[src/rtl/ahb_lite_master_pkg.sv]
// Shared AHB-Lite encodings and the slot records used by the command-to-bus master.
package ahb_lite_master_pkg;

   typedef enum logic [1:0] {
      HTRANS_IDLE   = 2'b00,
      HTRANS_BUSY   = 2'b01,
      HTRANS_NONSEQ = 2'b10,
      HTRANS_SEQ    = 2'b11
   } htrans_e;

   typedef enum logic [2:0] {
      HSIZE_BYTE = 3'b000,
      HSIZE_HALF = 3'b001,
      HSIZE_WORD = 3'b010
   } hsize_e;

   // Address-phase slot: err marks a misaligned command that never reaches the bus.
   typedef struct packed {
      logic [31:0] addr;
      logic        write;
      logic [2:0]  size;
      logic [31:0] wdata;
      logic        err;
   } ap_slot_t;

   typedef struct packed {
      logic        write;
      logic        err;
      logic [31:0] wdata;
   } dp_slot_t;

endpackage

[src/rtl/ahb_size_lane.sv]
// Combinational alignment check and write-lane replication for one incoming command.
module ahb_size_lane
   import ahb_lite_master_pkg::*;
(
   input  logic [1:0]  addr_lo,
   input  logic [2:0]  size,
   input  logic [31:0] wdata,
   output logic        misaligned,
   output logic [31:0] wdata_lanes
);

   always_comb begin
      misaligned  = 1'b0;
      wdata_lanes = wdata;
      case (size)
         HSIZE_BYTE: wdata_lanes = {4{wdata[7:0]}};
         HSIZE_HALF: begin
            misaligned  = addr_lo[0];
            wdata_lanes = {2{wdata[15:0]}};
         end
         HSIZE_WORD: misaligned = |addr_lo;
         default:    misaligned = 1'b1;
      endcase
   end

endmodule

[src/rtl/ahb_lite_master.sv]
// Single-outstanding-command AHB-Lite master with one address-phase and one data-phase slot.
// Define AHB_MASTER_PIPE_EN to let a new address phase overlap the previous data phase.
module ahb_lite_master
   import ahb_lite_master_pkg::*;
#(
   parameter int STALL_W = 16
) (
   input  logic               HCLK,
   input  logic               HRESETn,
   input  logic               CMD_VALID,
   output logic               CMD_READY,
   input  logic [31:0]        CMD_ADDR,
   input  logic               CMD_WRITE,
   input  logic [2:0]         CMD_SIZE,
   input  logic [31:0]        CMD_WDATA,
   output logic               RSP_VALID,
   output logic [31:0]        RSP_RDATA,
   output logic               RSP_ERR,
   output logic [31:0]        HADDR,
   output logic [1:0]         HTRANS,
   output logic [2:0]         HSIZE,
   output logic               HWRITE,
   output logic [31:0]        HWDATA,
   input  logic [31:0]        HRDATA,
   input  logic               HREADY,
   output logic [STALL_W-1:0] STALL_CNT
);

   localparam logic [STALL_W-1:0] STALL_ONE = {{(STALL_W-1){1'b0}}, 1'b1};

   ap_slot_t            ap_q, ap_d;
   logic                ap_valid_q, ap_valid_d;
   dp_slot_t            dp_q, dp_d;
   logic                dp_valid_q, dp_valid_d;
   logic                rsp_valid_q, rsp_valid_d;
   logic                rsp_err_q, rsp_err_d;
   logic [31:0]         rsp_rdata_q, rsp_rdata_d;
   logic [STALL_W-1:0]  stall_cnt_q, stall_cnt_d;

   logic                cmd_misaligned;
   logic [31:0]         cmd_wdata_lanes;
   logic                cmd_fire;
   logic                ap_advance;
   logic                dp_complete;

   ahb_size_lane u_size_lane (
      .addr_lo     (CMD_ADDR[1:0]),
      .size        (CMD_SIZE),
      .wdata       (CMD_WDATA),
      .misaligned  (cmd_misaligned),
      .wdata_lanes (cmd_wdata_lanes)
   );

   // Readiness looks only at slot state and HREADY, never at the command inputs.
`ifdef AHB_MASTER_PIPE_EN
   assign CMD_READY = HRESETn & (~ap_valid_q | HREADY);
`else
   assign CMD_READY = HRESETn & ~ap_valid_q & ~dp_valid_q;
`endif

   assign cmd_fire    = CMD_VALID & CMD_READY;
   assign ap_advance  = ap_valid_q & HREADY;
   assign dp_complete = dp_valid_q & HREADY;

   always_comb begin
      ap_valid_d  = ap_valid_q;
      ap_d        = ap_q;
      dp_valid_d  = dp_valid_q;
      dp_d        = dp_q;
      rsp_valid_d = 1'b0;
      rsp_err_d   = rsp_err_q;
      rsp_rdata_d = rsp_rdata_q;
      stall_cnt_d = stall_cnt_q;

      if (dp_complete) begin
         dp_valid_d  = 1'b0;
         rsp_valid_d = 1'b1;
         rsp_err_d   = dp_q.err;
         rsp_rdata_d = (dp_q.write | dp_q.err) ? 32'h0 : HRDATA;
      end

      // HREADY high also retires any data phase, so DP is always free when AP moves.
      if (ap_advance) begin
         ap_valid_d = 1'b0;
         dp_valid_d = 1'b1;
         dp_d.write = ap_q.write;
         dp_d.err   = ap_q.err;
         if (ap_q.write & ~ap_q.err) begin
            dp_d.wdata = ap_q.wdata;
         end
      end

      if (cmd_fire) begin
         ap_valid_d = 1'b1;
         ap_d.addr  = CMD_ADDR;
         ap_d.write = CMD_WRITE;
         ap_d.size  = CMD_SIZE;
         ap_d.wdata = cmd_wdata_lanes;
         ap_d.err   = cmd_misaligned;
      end

      if (dp_valid_q & ~HREADY & ~(&stall_cnt_q)) begin
         stall_cnt_d = stall_cnt_q + STALL_ONE;
      end
   end

   always_ff @(posedge HCLK or negedge HRESETn) begin
      if (!HRESETn) begin
         ap_valid_q  <= 1'b0;
         ap_q        <= '0;
         dp_valid_q  <= 1'b0;
         dp_q        <= '0;
         rsp_valid_q <= 1'b0;
         rsp_err_q   <= 1'b0;
         rsp_rdata_q <= 32'h0;
         stall_cnt_q <= '0;
      end else begin
         ap_valid_q  <= ap_valid_d;
         ap_q        <= ap_d;
         dp_valid_q  <= dp_valid_d;
         dp_q        <= dp_d;
         rsp_valid_q <= rsp_valid_d;
         rsp_err_q   <= rsp_err_d;
         rsp_rdata_q <= rsp_rdata_d;
         stall_cnt_q <= stall_cnt_d;
      end
   end

   // Misaligned commands occupy AP but present IDLE so the slave never sees them.
   assign HTRANS    = (ap_valid_q & ~ap_q.err) ? HTRANS_NONSEQ : HTRANS_IDLE;
   assign HADDR     = ap_q.addr;
   assign HSIZE     = ap_q.size;
   assign HWRITE    = ap_q.write;
   assign HWDATA    = dp_q.wdata;
   assign RSP_VALID = rsp_valid_q;
   assign RSP_RDATA = rsp_rdata_q;
   assign RSP_ERR   = rsp_err_q;
   assign STALL_CNT = stall_cnt_q;

endmodule

[config.mk]
export PLATFORM = asap7
export DESIGN_NAME = ahb_lite_master
export DESIGN_NICKNAME = d
export VERILOG_FILES = /design/src/rtl/ahb_lite_master_pkg.sv /design/src/rtl/ahb_size_lane.sv /design/src/rtl/ahb_lite_master.sv
export SDC_FILE = /design/constraint.sdc
export NUM_CORES = 1
export LEC_CHECK = 0
export BUFFER_PORTS_ARGS = -buffer_cell BUFx2_ASAP7_75t_R
export CORE_MARGIN = 2.5
export CORE_UTILIZATION = 25
export CORNER = TC
export CTS_BUF_LIST = BUFx16f_ASAP7_75t_R
export DETAILED_ROUTE_END_ITERATION = 6
export PLACE_DENSITY = 0.43
export SLEW_MARGIN = 10
export SYNTH_ARGS = -nofsm -noshare
export SYNTH_HDL_FRONTEND = slang
export SYNTH_SLANG_ARGS = --single-unit
[constraint.sdc]
# times in ps, capacitances in fF
create_clock -name HCLK -period 390 [get_ports HCLK]
set_input_delay 39 -clock HCLK [delete_from_list [all_inputs] [get_ports HCLK]]
set_output_delay 39 -clock HCLK [all_outputs]
set_load 5 [all_outputs]
-- After elaboration in Yosys (flattened, before gate mapping)
Index checks and enable logic that the tools add are counted.
W data, S select, Z words.
- bits in registers: 155
- logic and storage cells: 47
- output and inout bits: 121
- reductions and logical operators: 6
- muxes and demuxes: 9
- $add $sub $neg: 1
- bitwise operators: 15
- equal/unequal tests: 2
- operators by type and width (cell ; count):
    $pmux W32 S2 ; 1
    $mux W32 ; 1
    $add A16 B1 Y16 const B ; 1
    $reduce_and A16 Y1 ; 1
    $and A1 B1 Y1 ; 9
    $mux W1 ; 5
    $not A1 Y1 ; 5
    $reduce_bool A2 Y1 ; 2
    $eq A3 B1 Y1 const B ; 1
    $eq A3 B2 Y1 const B ; 1
    $logic_not A3 Y1 ; 1
    $pmux W1 S3 ; 1
    $mux W2 ; 1
    $reduce_and A2 Y1 ; 1
    $reduce_or A2 Y1 ; 1
    $or A1 B1 Y1 ; 1

-- Logic depth before layout (Yosys ltp)
Gate-level depths: netlist of run 1.
- word-level depth: 5
- gate-level depth with buffers: 7

-- Modules after synthesis
A second synthesis of run 1 with hierarchy kept.
- cells, all modules: 763
- area total of the unflattened synthesis: 108.475 um^2
- modules (own cells, without submodules) (module ; times used ; cells each ; area each (um^2)):
    ahb_lite_master ; 1 ; 680 ; 100.719
    ahb_size_lane ; 1 ; 83 ; 7.757

-- Worst setup path before layout of run 1
Ideal clock, no wire load.
- path type: register -> register
- start point: register stall_cnt_q[0], in the netlist STALL_CNT[0]
- end point: register stall_cnt_q[8], in the netlist STALL_CNT[8]
- buffers on the path: 0
- period minus slack after synthesis: 306.6 ps
- library setup time: 27.8 ps
- data arrival time: 278.8 ps
- path slack: 83.4 ps
- stages on the path, launching flop included: 6
- path through: DFFASRHQNx1 > INVx1 > AND5x1 > AND5x1 > OR2x2 > XNOR2x1
- cells in the longest elaborated chain, start to end: 3
- elaborated cells on any way between the ends: 4
- those cells by class: 1 x add/sub; 2 x bitwise; 1 x reduce/logical
- RTL lines (what ; line ; source):
    start: declaration ; ahb_lite_master.sv:38 ; logic [STALL_W-1:0] stall_cnt_q, stall_cnt_d;
    start signal: assignment ; ahb_lite_master.sv:125 ; stall_cnt_q <= stall_cnt_d;
    parallel branches: the longest is 3 deep, another holds $add A16 B1 Y16 ; - ;
Parallel ways; which one is timed is not known.
A chain may end at the register's enable or synchronous reset.

-- Worst setup path after layout of run 1
- start point: register ap_valid_q
- end point: output port CMD_READY
- cells in the longest elaborated chain, start to end: 3
- RTL lines (what ; line ; source):
    start: declaration ; ahb_lite_master.sv:32 ; logic ap_valid_q, ap_valid_d;
    start signal: assignment ; ahb_lite_master.sv:118 ; ap_valid_q <= ap_valid_d;
    $not A1 Y1 ; ahb_lite_master.sv:58 ; assign CMD_READY = HRESETn & ~ap_valid_q & ~dp_valid_q;
    $and A1 B1 Y1 (2 in series) ; ahb_lite_master.sv:58 ;
    end: declaration ; ahb_lite_master.sv:11 ; output logic CMD_READY,
No other way between the ends.

==> metrics list, run 1 <==
- Routed wire length: 3.09 mm
- Setup skew after layout: 6.28 ps
- Endpoint class of the critical path: output pin
- Wire length of the first global-routing pass: 4.45 mm
* # fillers: 2079
* Pre-antenna DRT Iters: 4
- Multi-input gate area: 33.8 um^2
- Type of the worst min-delay path: input pin to register
- Required @ worst endpoint: 351 ps
* P per Cell Area: 13800 mW/mm^2
* Seq/Total Area, Yosys: 0.548
- Count of final hold-check violations: 0
- Die outline height: 25.7 um
- The number of global-route vias before repair was 7004.
- The worst setup path is launched from a register.
- Cts repair resizes: 0
- For this design the top-level I/O count stands at 225.
- Avg Vias per Cell: 6.06
- Routed via count: 7602
- The biggest area contributor in the post-synthesis netlist is DFFASRHQNx1_ASAP7_75t_R.
- Clock tree root buffer cell: BUFx16f_ASAP7_75t_R
* Maximum buffer depth of the clock tree: 2
- For this run, the number of Yosys warnings is 1.
* Antenna diode count: 0
- Global-route usage over all layers: 0.0559
- CTS tree: built
- Achievable clock frequency: 3060 MHz
- Detailed Place HPWL: 2.30 mm
- The cell area that synthesis handed to floorplanning was 107 um^2.
- After floorplanning, the core was sized to cover 418 um^2.
* Ratio of cells with drive above 1 in the final layout: 0.357
- In the finished design, the share of the clock period the worst path needs comes to 0.838.
* Library cells used by synthesis: 27
- Setup TNS: 0 ps
* Syn_area_per_cell: 0.143 um^2
* Cell types with the highest counts after synthesis: 155 x DFFASRHQNx1_ASAP7_75t_R, 154 x INVx1_ASAP7_75t_R, 106 x BUFx2_ASAP7_75t_R
- Counting flops and latches in the post-synthesis netlist gives 155.
- At the end of routability-driven placement, the weighted congestion stood at 0.515.
- Final #Nets: 1195
* Cell area after placement: 128 um^2
* Leakage: 94.2 nW
- On the final layout, the worst hold slack is 5.44 ps.
* Area taken by flip-flops and latches: 58.8 um^2
- Along the worst path, the maximum fanout reaches 34.
* Post-detailed-route DRC marker count: 0
- After routing the design area is 138 um^2.
* Max_slew headroom: 0.423
* Top_reg_cell synth: DFFASRHQNx1_ASAP7_75t_R
- In this run the tool buffered the top-level ports with 223 buffer cells.
- Initial cell density of the core: 0.257
- Die X: 25.7 um
- Unrepaired setup endpoints after global routing: no
- For this design, the sink count on the clock tree is 155.
- Count of endpoints failing setup in the final report: 0
- Fraction of registers with async set or reset after synthesis: 1.00
- For the pin with the worst max-slew slack, the measured transition is 185 ps.
- The setup path with the least slack is of type register to output pin.
- VDD sags by at most 0.00407 V.
- Summed over all layers, the global routing overflow is 0.
- Layout overhead on the synthesized area: 28.4%
- In the post-synthesis netlist, the cell with the most instances is DFFASRHQNx1_ASAP7_75t_R.
- Area share of the largest cell type after synthesis: 0.548
- Post-synthesis instance total: 752
- The H-tree was split into 4 levels.
* Outcome: finished, final reports clean
* Final ANT Viol Nets: 0
- Clock Pin Slew Worst Setup and Hold Paths: 13 ps
- Post-layout util: 0.330
* Max-cap check violation count: 0
- Entering global routing, the biggest net connects 92 pins.
- Cell row count: 75
* Clock insertion delay at the later pin of the skew report: 63 ps
* Mean routed wirelength per cell: 2.47 um
- Starting DRT DRC Count: 157
* Final Max Slew Viols: 0
- Worst endpoint data arrival time: 288 ps
* CTS Buf Count: 17
- By area the synthesized netlist is led by DFFASRHQNx1_ASAP7_75t_R 55%, BUFx2_ASAP7_75t_R 7.2%, INVx1_ASAP7_75t_R 6.3%, NAND2x1_ASAP7_75t_R 5.3%, AO21x1_ASAP7_75t_R 4.3%.
* Die Outline Area: 661 um^2
* Minimum clock period after layout: 327 ps
state kept, by name, indices dropped and copies added, names as in the netlist, 2 cells and up:
signal and cells:
ap_q 33, HADDR 32, HWDATA 32, RSP_RDATA 32, STALL_CNT 16, HSIZE 3, dp_q 2
power by group:
group          total [mW]  internal (mW)  switching [mW]
logic               0.686          0.266           0.420
registers           0.688          0.614          0.0743
clock network       0.526          0.310           0.215
path summary, 6_finish.rpt:
check,slack (ps),cells past startpoint,from,endpoint
max,63,3,ap_valid_q$_DFFE_PN0P_,CMD_READY
min,5,2,CMD_WDATA[5],ap_q[6]$_DFFE_PN0P_
max reg2reg,83,4,ap_valid_q$_DFFE_PN0P_,ap_q[10]$_DFFE_PN0P_
min reg2reg,60,1,ap_q[11]$_DFFE_PN0P_,ap_q[11]$_DFFE_PN0P_
max in group asynchronous,274,4,HRESETn,RSP_RDATA[22]$_DFFE_PN0P_
min in group asynchronous,18,3,HRESETn,STALL_CNT[10]$_DFFE_PN0P_
final cells by class:
type                            count  area share
Clock buffer                       17      0.0396
Multi-Input combinational cell    334       0.245
Tie cell                          156      0.0495
Clock inverter                     15     0.00783
Inverter                          154      0.0489
Sequential cell                   155       0.426
Tap cell                          150      0.0317
Timing Repair Buffer              273       0.151
layout by cell type, fill, tap and decap left out, types with 15 or more instances in the layout:
| cell type | synthesis | layout |
|---|---|---|
| NAND2x1_ASAP7_75t_R | 65 | 65 |
| TIEHIx1_ASAP7_75t_R | 1 | 155 |
| AO22x1_ASAP7_75t_R | 32 | 32 |
| AOI21x1_ASAP7_75t_R | 17 | 17 |
| NOR2x1_ASAP7_75t_R | 15 | 15 |
| BUFx2_ASAP7_75t_R | 106 | 260 |
| DFFASRHQNx1_ASAP7_75t_R | 155 | 155 |
| OA21x2_ASAP7_75t_R | 39 | 39 |
| BUFx16f_ASAP7_75t_R | 0 | 17 |
| OA211x2_ASAP7_75t_R | 32 | 32 |
| INVx1_ASAP7_75t_R | 154 | 155 |
| AND3x1_ASAP7_75t_R | 37 | 37 |
| AO21x1_ASAP7_75t_R | 53 | 53 |
what timing repair did:
action,CTS,global route
hold buffers,38,0
setup buffers,0,0
endpoints found under the hold margin,45,0
setup endpoints to repair,0,0
worst max-delay path, cell delays in order (launching register included):
cell	delay [ps]
DFFASRHQNx1_ASAP7_75t_R	71
AND3x1_ASAP7_75t_R	44
BUFx3_ASAP7_75t_R	51
BUFx2_ASAP7_75t_R	46
cells by family (layout without fill, tap and decap cells):
group | Yosys count | in the layout | synth area share
buf+inv | 261 | 459 | 0.136
compound gates | 179 | 179 | 0.180
flops | 155 | 155 | 0.548
simple gates | 146 | 146 | 0.122
xor+xnor | 9 | 9 | 0.0137
other cells | 2 | 156 | 0.000815
stage by stage:
step	power, mW	cells	worst slack, ps
after floorplan	1.25	906	83.4
after global placement	1.39	1183	85.0
after detailed placement	1.39	1183	83.3
after CTS	1.93	1253	56.8
after global routing	1.98	1254	50.3
final	1.90	1254	63.3
metal layers:
metal	part of all wire	routed length [um]	vias to the layer above	global-route usage
M7	0	0	-	0
M6	0	0	0	0
M5	0.075	231	6	0.0299
M4	0.12	372	179	0.0350
M3	0.44	1360	433	0.100
M2	0.36	1130	4147	0.113
M1	-	-	2837	-
No activity file was read; power rests on OpenSTA's default activity.
==> run 2: changes to the inputs <==
--- a/config.mk
+++ b/config.mk
@@ -11,7 +11,7 @@
 export CORNER = TC
 export CTS_BUF_LIST = BUFx16f_ASAP7_75t_R
 export DETAILED_ROUTE_END_ITERATION = 6
-export PLACE_DENSITY = 0.43
+export PLACE_DENSITY = 0.44
 export SLEW_MARGIN = 10
 export SYNTH_ARGS = -nofsm -noshare
 export SYNTH_HDL_FRONTEND = slang
==> constraint.sdc (replaced) <==
# times in ps, capacitances in fF
create_clock -name HCLK -period 280 [get_ports HCLK]
set_input_delay 28 -clock HCLK [delete_from_list [all_inputs] [get_ports HCLK]]
set_output_delay 28 -clock HCLK [all_outputs]
set_load 5 [all_outputs]
==> metrics list, run 2 (same netlist as run 1, synthesis figures left out) <==
- Worst endpoint data arrival time: 310 ps
- Required @ worst endpoint: 320 ps
* Unrepaired setup endpoints after global routing: no
* Pre-antenna DRT Iters: 4
- The routed design could run at a clock period as short as 271 ps.
- Ratio of cells with drive above 1 in the final layout: 0.415
- Antenna diode count: 0
- Final Non-Filler Cells: 1351
- In this run the deepest clock path goes through 2 buffers.
- Detailed Place HPWL: 2.27 mm
- In this run the worst path has a maximum fanout of 4.
* # fillers: 2102
- M3 wire len: 1.32 mm
* WS Path Type: register to register
* Number of buffers and inverters on the critical path: 0
* CTS tree: built
* Routed wire length on M4: 354 um
- STA classifies the critical path startpoint as a register.
- Setup skew after layout: 6.98 ps
* Number of clock sinks: 155
* Achievable clock frequency: 3690 MHz
- At the end of the flow the core is filled with cells to 0.350.
* Type of the worst min-delay path: input pin to async pin
* Overall power of the completed layout: 2.72 mW
- Cell repeated most along the worst path: OR4x1_ASAP7_75t_R
- Remaining global-route overflow: 0
* Setup TNS: 0 ps
- For this run, the slowest stage of the critical path takes 69 ps.
- Largest reg by FF count: ap_q
* Wire length on M2: 1.21 mm
- Max-cap violations in this run came to 0.
- Final Max Slew Viols: 0
* CTS Buf Count: 17
- The hold violation total from the final report came to 0.
- Outcome: finished, final reports clean
- Across all hold checks on the routed design, the worst slack comes to 0.00436 ps.
- Relative to the synthesized area, the layout overhead comes to 36.4%.
* Peak supply drop: 0.00535 V
* Number of buffers inserted by port buffering: 223
- Summing all multi-input logic gate instances after layout gives 34.0 um^2.
* Area taken by flip-flops and latches: 58.8 um^2
- Die outline height: 25.7 um
- Post-detailed-route DRC marker count: 0
* Cell row count: 75
- Cell type group with the largest total delay on the critical path: simple AND/OR/NAND/NOR gates
- Crit share post-route: 0.967
* Final RePlAce weighted congestion: 0.519
* Clock Pin Slew Worst Setup and Hold Paths: 13 ps
- The clock tree synthesis step divided the H-tree into 4 levels.
- Count of endpoints failing setup in the final report: 0
- OpenSTA, run right after detailed placement, puts the worst setup slack at 3.81 ps.
* Number of flip-flops under the largest register name: 33
- Cells along the critical path: OR4x1 > OR4x2 > OR2x6 > OR4x1 > AOI21x1
- Core Footprint: 418 um^2
- Headroom to the max-slew limit came out at 0.339.
* Final #Nets: 1292
* Mean routed wirelength per cell: 2.30 um
- Setup slack closes at 9.33 ps.
* Die Outline Area: 661 um^2
* Routed via count: 8042
* Cell area after placement: 131 um^2
* Clock tree root buffer cell: BUFx16f_ASAP7_75t_R
* Largest net degree at the start of global routing: 80
* Instance count after placement with tap cells included: 1211
- Initial cell density of the core: 0.257
- In the layout the commonest cells are 326 x BUFx2_ASAP7_75t_R, 155 x DFFASRHQNx1_ASAP7_75t_R, 155 x TIEHIx1_ASAP7_75t_R, 150 x INVx1_ASAP7_75t_R, 65 x NAND2x1_ASAP7_75t_R.
- In the routed layout, each cell is associated on average with a via count of 5.95.
- Leaving out fill and tap cells, the most frequent cell in the layout is BUFx2_ASAP7_75t_R.
* P per Cell Area: 18600 mW/mm^2
* Routed wire length: 3.11 mm
- # IOs: 225
* Global-route usage over all layers: 0.0559
- After routing the design area is 146 um^2.
- Slowest cell on the critical path: DFFASRHQNx1_ASAP7_75t_R
* Endpoint class of the critical path: register
* Starting DRT DRC Count: 132
* Die X: 25.7 um
* Vias in the first global route: 7454
* Worst Tran Pin Value: 211 ps
- Clock insertion delay at the later pin of the skew report: 62 ps
- The analysis attributes to cell leakage a power of 105 nW.
* Final ANT Viol Nets: 0
- Wire length of the first global-routing pass: 4.55 mm
## run 2: report_power, final
group / internal (mW) / leakage, nW / switching [mW]
Clock: 0.438 / 10.1 / 0.314
Combinational: 0.408 / 69.2 / 0.609
Sequential: 0.855 / 26.0 / 0.0913
Total: 1.70 / 105 / 1.01
## run 2: cell type report
class                      count  area share
inverter                     154      0.0464
multi-input combinational    334       0.232
clock buffer                  17      0.0373
tie                          156      0.0466
sequential                   155       0.402
tap                          150      0.0299
timing repair buffer         370       0.196
clock inverter                15      0.0101
## run 2: repair_timing
item,CTS,global route
pin swaps,0,2
hold buffers,105,0
resized for setup,2,4
hold endpoints to repair,73,0
setup buffers,0,2
endpoints found under the setup margin,1,25
cloned,0,1
## run 2: worst paths after layout
path                                   startpoint                         to  slack, ps  depth (start not counted)
setup / recovery           dp_valid_q$_DFFE_PN0P_  STALL_CNT[10]$_DFFE_PN0P_          9                          5
hold / removal                            HRESETn     ap_valid_q$_DFFE_PN0P_      0.004                          2
hold reg to reg              ap_q[17]$_DFFE_PN0P_       ap_q[17]$_DFFE_PN0P_         60                          1
max in group asynchronous                 HRESETn  RSP_RDATA[13]$_DFFE_PN0P_        209                          2
min in group HCLK                   CMD_WDATA[20]       ap_q[21]$_DFFE_PN0P_          7                          4
setup reg to reg           dp_valid_q$_DFFE_PN0P_  STALL_CNT[10]$_DFFE_PN0P_          9                          5
## run 2: worst register-to-register path, stage delays in order (launching register included)
cell and delay (ps):
DFFASRHQNx1_ASAP7_75t_R 69, OR4x1_ASAP7_75t_R 44, OR4x2_ASAP7_75t_R 53, OR2x6_ASAP7_75t_R 31
OR4x1_ASAP7_75t_R 37, AOI21x1_ASAP7_75t_R 14
## run 2: routing by layer
| metal | global-route usage | part of all wire | up-vias |
|---|---|---|---|
| M1 | - | - | 3031 |
| M2 | 0.115 | 0.39 | 4421 |
| M3 | 0.0979 | 0.42 | 402 |
| M4 | 0.0363 | 0.11 | 174 |
| M5 | 0.0284 | 0.071 | 14 |
| M6 | 0 | 0.00032 | 0 |
| M7 | 0 | 0 | - |
==> run 3: changes to the inputs <==
--- a/config.mk
+++ b/config.mk
@@ -5,6 +5,7 @@
 export SDC_FILE = /design/constraint.sdc
 export NUM_CORES = 1
 export LEC_CHECK = 0
+export ABC_AREA = 1
 export BUFFER_PORTS_ARGS = -buffer_cell BUFx2_ASAP7_75t_R
 export CORE_MARGIN = 2.5
 export CORE_UTILIZATION = 25
==> metrics list, run 3 <==
* Detailed Place HPWL: 2.34 mm
* Source of the worst hold timing path: HRDATA[26]
- The total overflow left after global routing is 0.
* Antenna diode count: 0
- CTS tree: built
- In the final layout, the share of cells above drive strength 1 is 0.363.
* WS Path Type: register to output pin
- After layout, the worst setup slack is 14.9 ps.
* Initial cell density of the core: 0.255
* Final Max Slew Viols: 0
* Die outline height: 26.1 um
- Seq/Total Area, Yosys: 0.528
- The number of buffers and inverters on the critical path is 2.
* Final RePlAce weighted congestion: 0.537
* Max_slew headroom: 0.301
* Largest net degree at the start of global routing: 93
* Slowest stage delay, CP: 65 ps
* Pre-CTS WS: 9.99 ps
- Largest reg by FF count: ap_q
- Count of endpoints failing setup in the final report: 0
- The register with the most flip-flops in the layout has 33 of them.
* Cells along the critical path: AND3x2 > BUFx10 > BUFx3
- Most common library cell in the layout ignoring fill and taps: BUFx2_ASAP7_75t_R
* Syn_area_per_cell: 0.139 um^2
* Critical path startpoint category: register
- The share of total power dissipated in sequential elements is 0.346.
- Clock share of power: 0.228
* Crit share post-route: 0.947
* Outcome: finished, final reports clean
- Yosys attributes the largest share of cell area to DFFASRHQNx1_ASAP7_75t_R 53%, AO21x1_ASAP7_75t_R 8.3%, BUFx2_ASAP7_75t_R 6.2%, NOR2x1_ASAP7_75t_R 6.2%, INVx1_ASAP7_75t_R 6.1%.
- Psw: 1.21 mW
- STA classifies the critical path endpoint as an output pin.
* Number of warnings printed during yosys synthesis: 1
- Clock Pin Slew Worst Setup and Hold Paths: 11 ps
- Startpoint of the worst setup timing path: dp_valid_q$_DFFE_PN0P_
- Post-Route Hold Slack: 5.20 ps
* Achievable clock frequency: 3770 MHz
* Library cells used by synthesis: 25
* Starting DRT DRC Count: 196
* Commonest cells after routing, fill and taps aside: 324 x BUFx2_ASAP7_75t_R, 158 x INVx1_ASAP7_75t_R, 155 x DFFASRHQNx1_ASAP7_75t_R, 155 x TIEHIx1_ASAP7_75t_R, 105 x AO21x1_ASAP7_75t_R
* Area share of the largest cell type after synthesis: 0.528
- The final layout contains 1342 nets.
- Clock tree root buffer cell: BUFx16f_ASAP7_75t_R
* Peak supply drop: 0.00734 V
- Routed wire length: 3.15 mm
* Max-cap check violation count: 0
- The die is 26.1 um wide.
* P per Cell Area: 21000 mW/mm^2
* CTS Buf Count: 17
- In the synthesized netlist the async set-or-reset flop fraction comes to 1.00.
- Post-detailed-route DRC marker count: 0
- Adding up every negative setup slack in the final design gives 0 ps.
- Of the total power, the share spent switching nets is 0.388.
- The worst register-to-register path begins at STALL_CNT[1]$_DFFE_PN0P_.
- In the global route stage, overall resource usage came out at 0.0561.
* Type of the worst min-delay path: input pin to register
* Routed via count: 8093
- Required @ worst endpoint: 252 ps
- The slowest stage of the critical path is the DFFASRHQNx1_ASAP7_75t_R cell.
- Die Outline Area: 681 um^2
* Leakage: 103 nW
* Number of buffers inserted by port buffering: 223
- In this run the worst path has a maximum fanout of 35.
* Internal power: 1.92 mW
- Worst Tran Pin Value: 224 ps
- The first global-routing pass estimated 4.64 mm of wire.
- Top cell type by total area after synthesis: DFFASRHQNx1_ASAP7_75t_R
- After floorplanning, the core was sized to cover 437 um^2.
* Cell type group with the largest total delay on the critical path: flip-flops
* Flop and latch count out of synthesis: 155
- Row generation in the floorplan step produced 77 rows.
- For the final database, setup skew stands at 5.78 ps.
- Pre-antenna DRT Iters: 4
- At the later pin of the worst-skew pair, clock insertion delay measures 62 ps.
- Cell types with the highest counts after synthesis: 155 x DFFASRHQNx1_ASAP7_75t_R, 155 x INVx1_ASAP7_75t_R, 105 x AO21x1_ASAP7_75t_R
- The cell count after synthesis came out at 803.
- # IOs: 225
- Mean routed wirelength per cell: 2.24 um
- Vias in the first global route: 7756
* CTS H-tree lvls: 4
* Count of final hold-check violations: 0
- The detail route stage leaves a number of antenna-violating nets equal to 0.
* Worst endpoint data arrival time: 237 ps
- After detailed routing, the number of vias per cell comes to 5.77.
- Top_reg_cell synth: DFFASRHQNx1_ASAP7_75t_R
* Logic pwr share: 0.426
- Minimum clock period after layout: 265 ps
* Maximum buffer depth of the clock tree: 2
- The clock net in this run drives a total of 155 sinks.
* Unrepaired setup endpoints after global routing: no
* Post-Synthesis Cell Area: 111 um^2
- Layout overhead on the synthesized area: 33.9%
## run 3: changes by cell type in the layout (fill, tap and decap cells not counted), sizes merged, moves of 8 or more
cell	previous run	this run
OR4	8	0
XNOR2	9	0
OA21	39	10
AO21	53	105
NOR2	15	83
AOI22	1	9
AND3	37	47
OA211	32	0
XOR2	0	13
AND2	6	25
NAND2	65	32
## run 3: tightest hold or removal path, stage by stage
cell and delay (ps):
BUFx2_ASAP7_75t_R 15, BUFx2_ASAP7_75t_R 17, AO22x1_ASAP7_75t_R 18
## run 3: worst paths after layout
path	slack [ps]	to	cells after the start
max reg2reg	28	STALL_CNT[4]$_DFFE_PN0P_	7
min	5	RSP_RDATA[26]$_DFFE_PN0P_	3
max	15	CMD_READY	3
max in group asynchronous	195	STALL_CNT[9]$_DFFE_PN0P_	2
min in group asynchronous	9	HWDATA[17]$_DFFE_PN0P_	2
min reg2reg	61	ap_q[30]$_DFFE_PN0P_	1
## run 3: cell families after synthesis
logic type,synth area share
other,0.000786
flip-flops,0.528
AO/OA/AOI/OAI,0.163
XOR/XNOR,0.0187
buffers and inverters,0.134
AND/OR/NAND/NOR,0.156
## run 3: final cells by class
| cell class | instances | area, um^2 |
|---|---|---|
| Tie cell | 156 | 6.82 |
| Inverter | 160 | 7.12 |
| Clock inverter | 13 | 0.831 |
| Multi-Input combinational cell | 383 | 37.6 |
| Fill cell | 2202 | 288 |
| Sequential cell | 155 | 58.8 |
| Timing Repair Buffer | 365 | 27.9 |
| Tap cell | 154 | 4.49 |
| Clock buffer | 17 | 5.45 |
## run 3: what timing repair did
action | CTS | global route
pin swaps | 0 | 1
hold endpoints to repair | 75 | 0
gates resized for setup | 6 | 1
endpoints found under the setup margin | 1 | 5
setup buffers | 0 | 3
hold buffers | 103 | 0
## run 3: power groups by stage
stage	sequential, mW	clock [mW]	combinational, mW
CTS	1.09	0.736	1.36
finish	1.08	0.716	1.33
global route	1.10	0.755	1.41
global placement	1.10	0	1.33
floorplan	1.09	0	1.05
detailed placement	1.10	0	1.33
## run 3: stage by stage
| stage | std cells | utilization | total power, mW | cell area (um^2) |
|---|---|---|---|---|
| after floorplan | 957 | - | 2.13 | 118 |
| after global routing | 1403 | 0.341 | 3.27 | 149 |
| after global placement | 1267 | 0.308 | 2.42 | 135 |
| after CTS | 1400 | 0.340 | 3.18 | 149 |
| after detailed placement | 1267 | 0.308 | 2.42 | 135 |
| final | 1403 | 0.341 | 3.13 | 149 |
## run 3: metal layers
metal	up-vias	global-route usage	routed length, um
M1	3138	-	-
M2	4392	0.115	1190
M3	396	0.101	1350
M4	163	0.0324	348
M5	4	0.0310	258
M6	0	0	0
M7	-	0	0
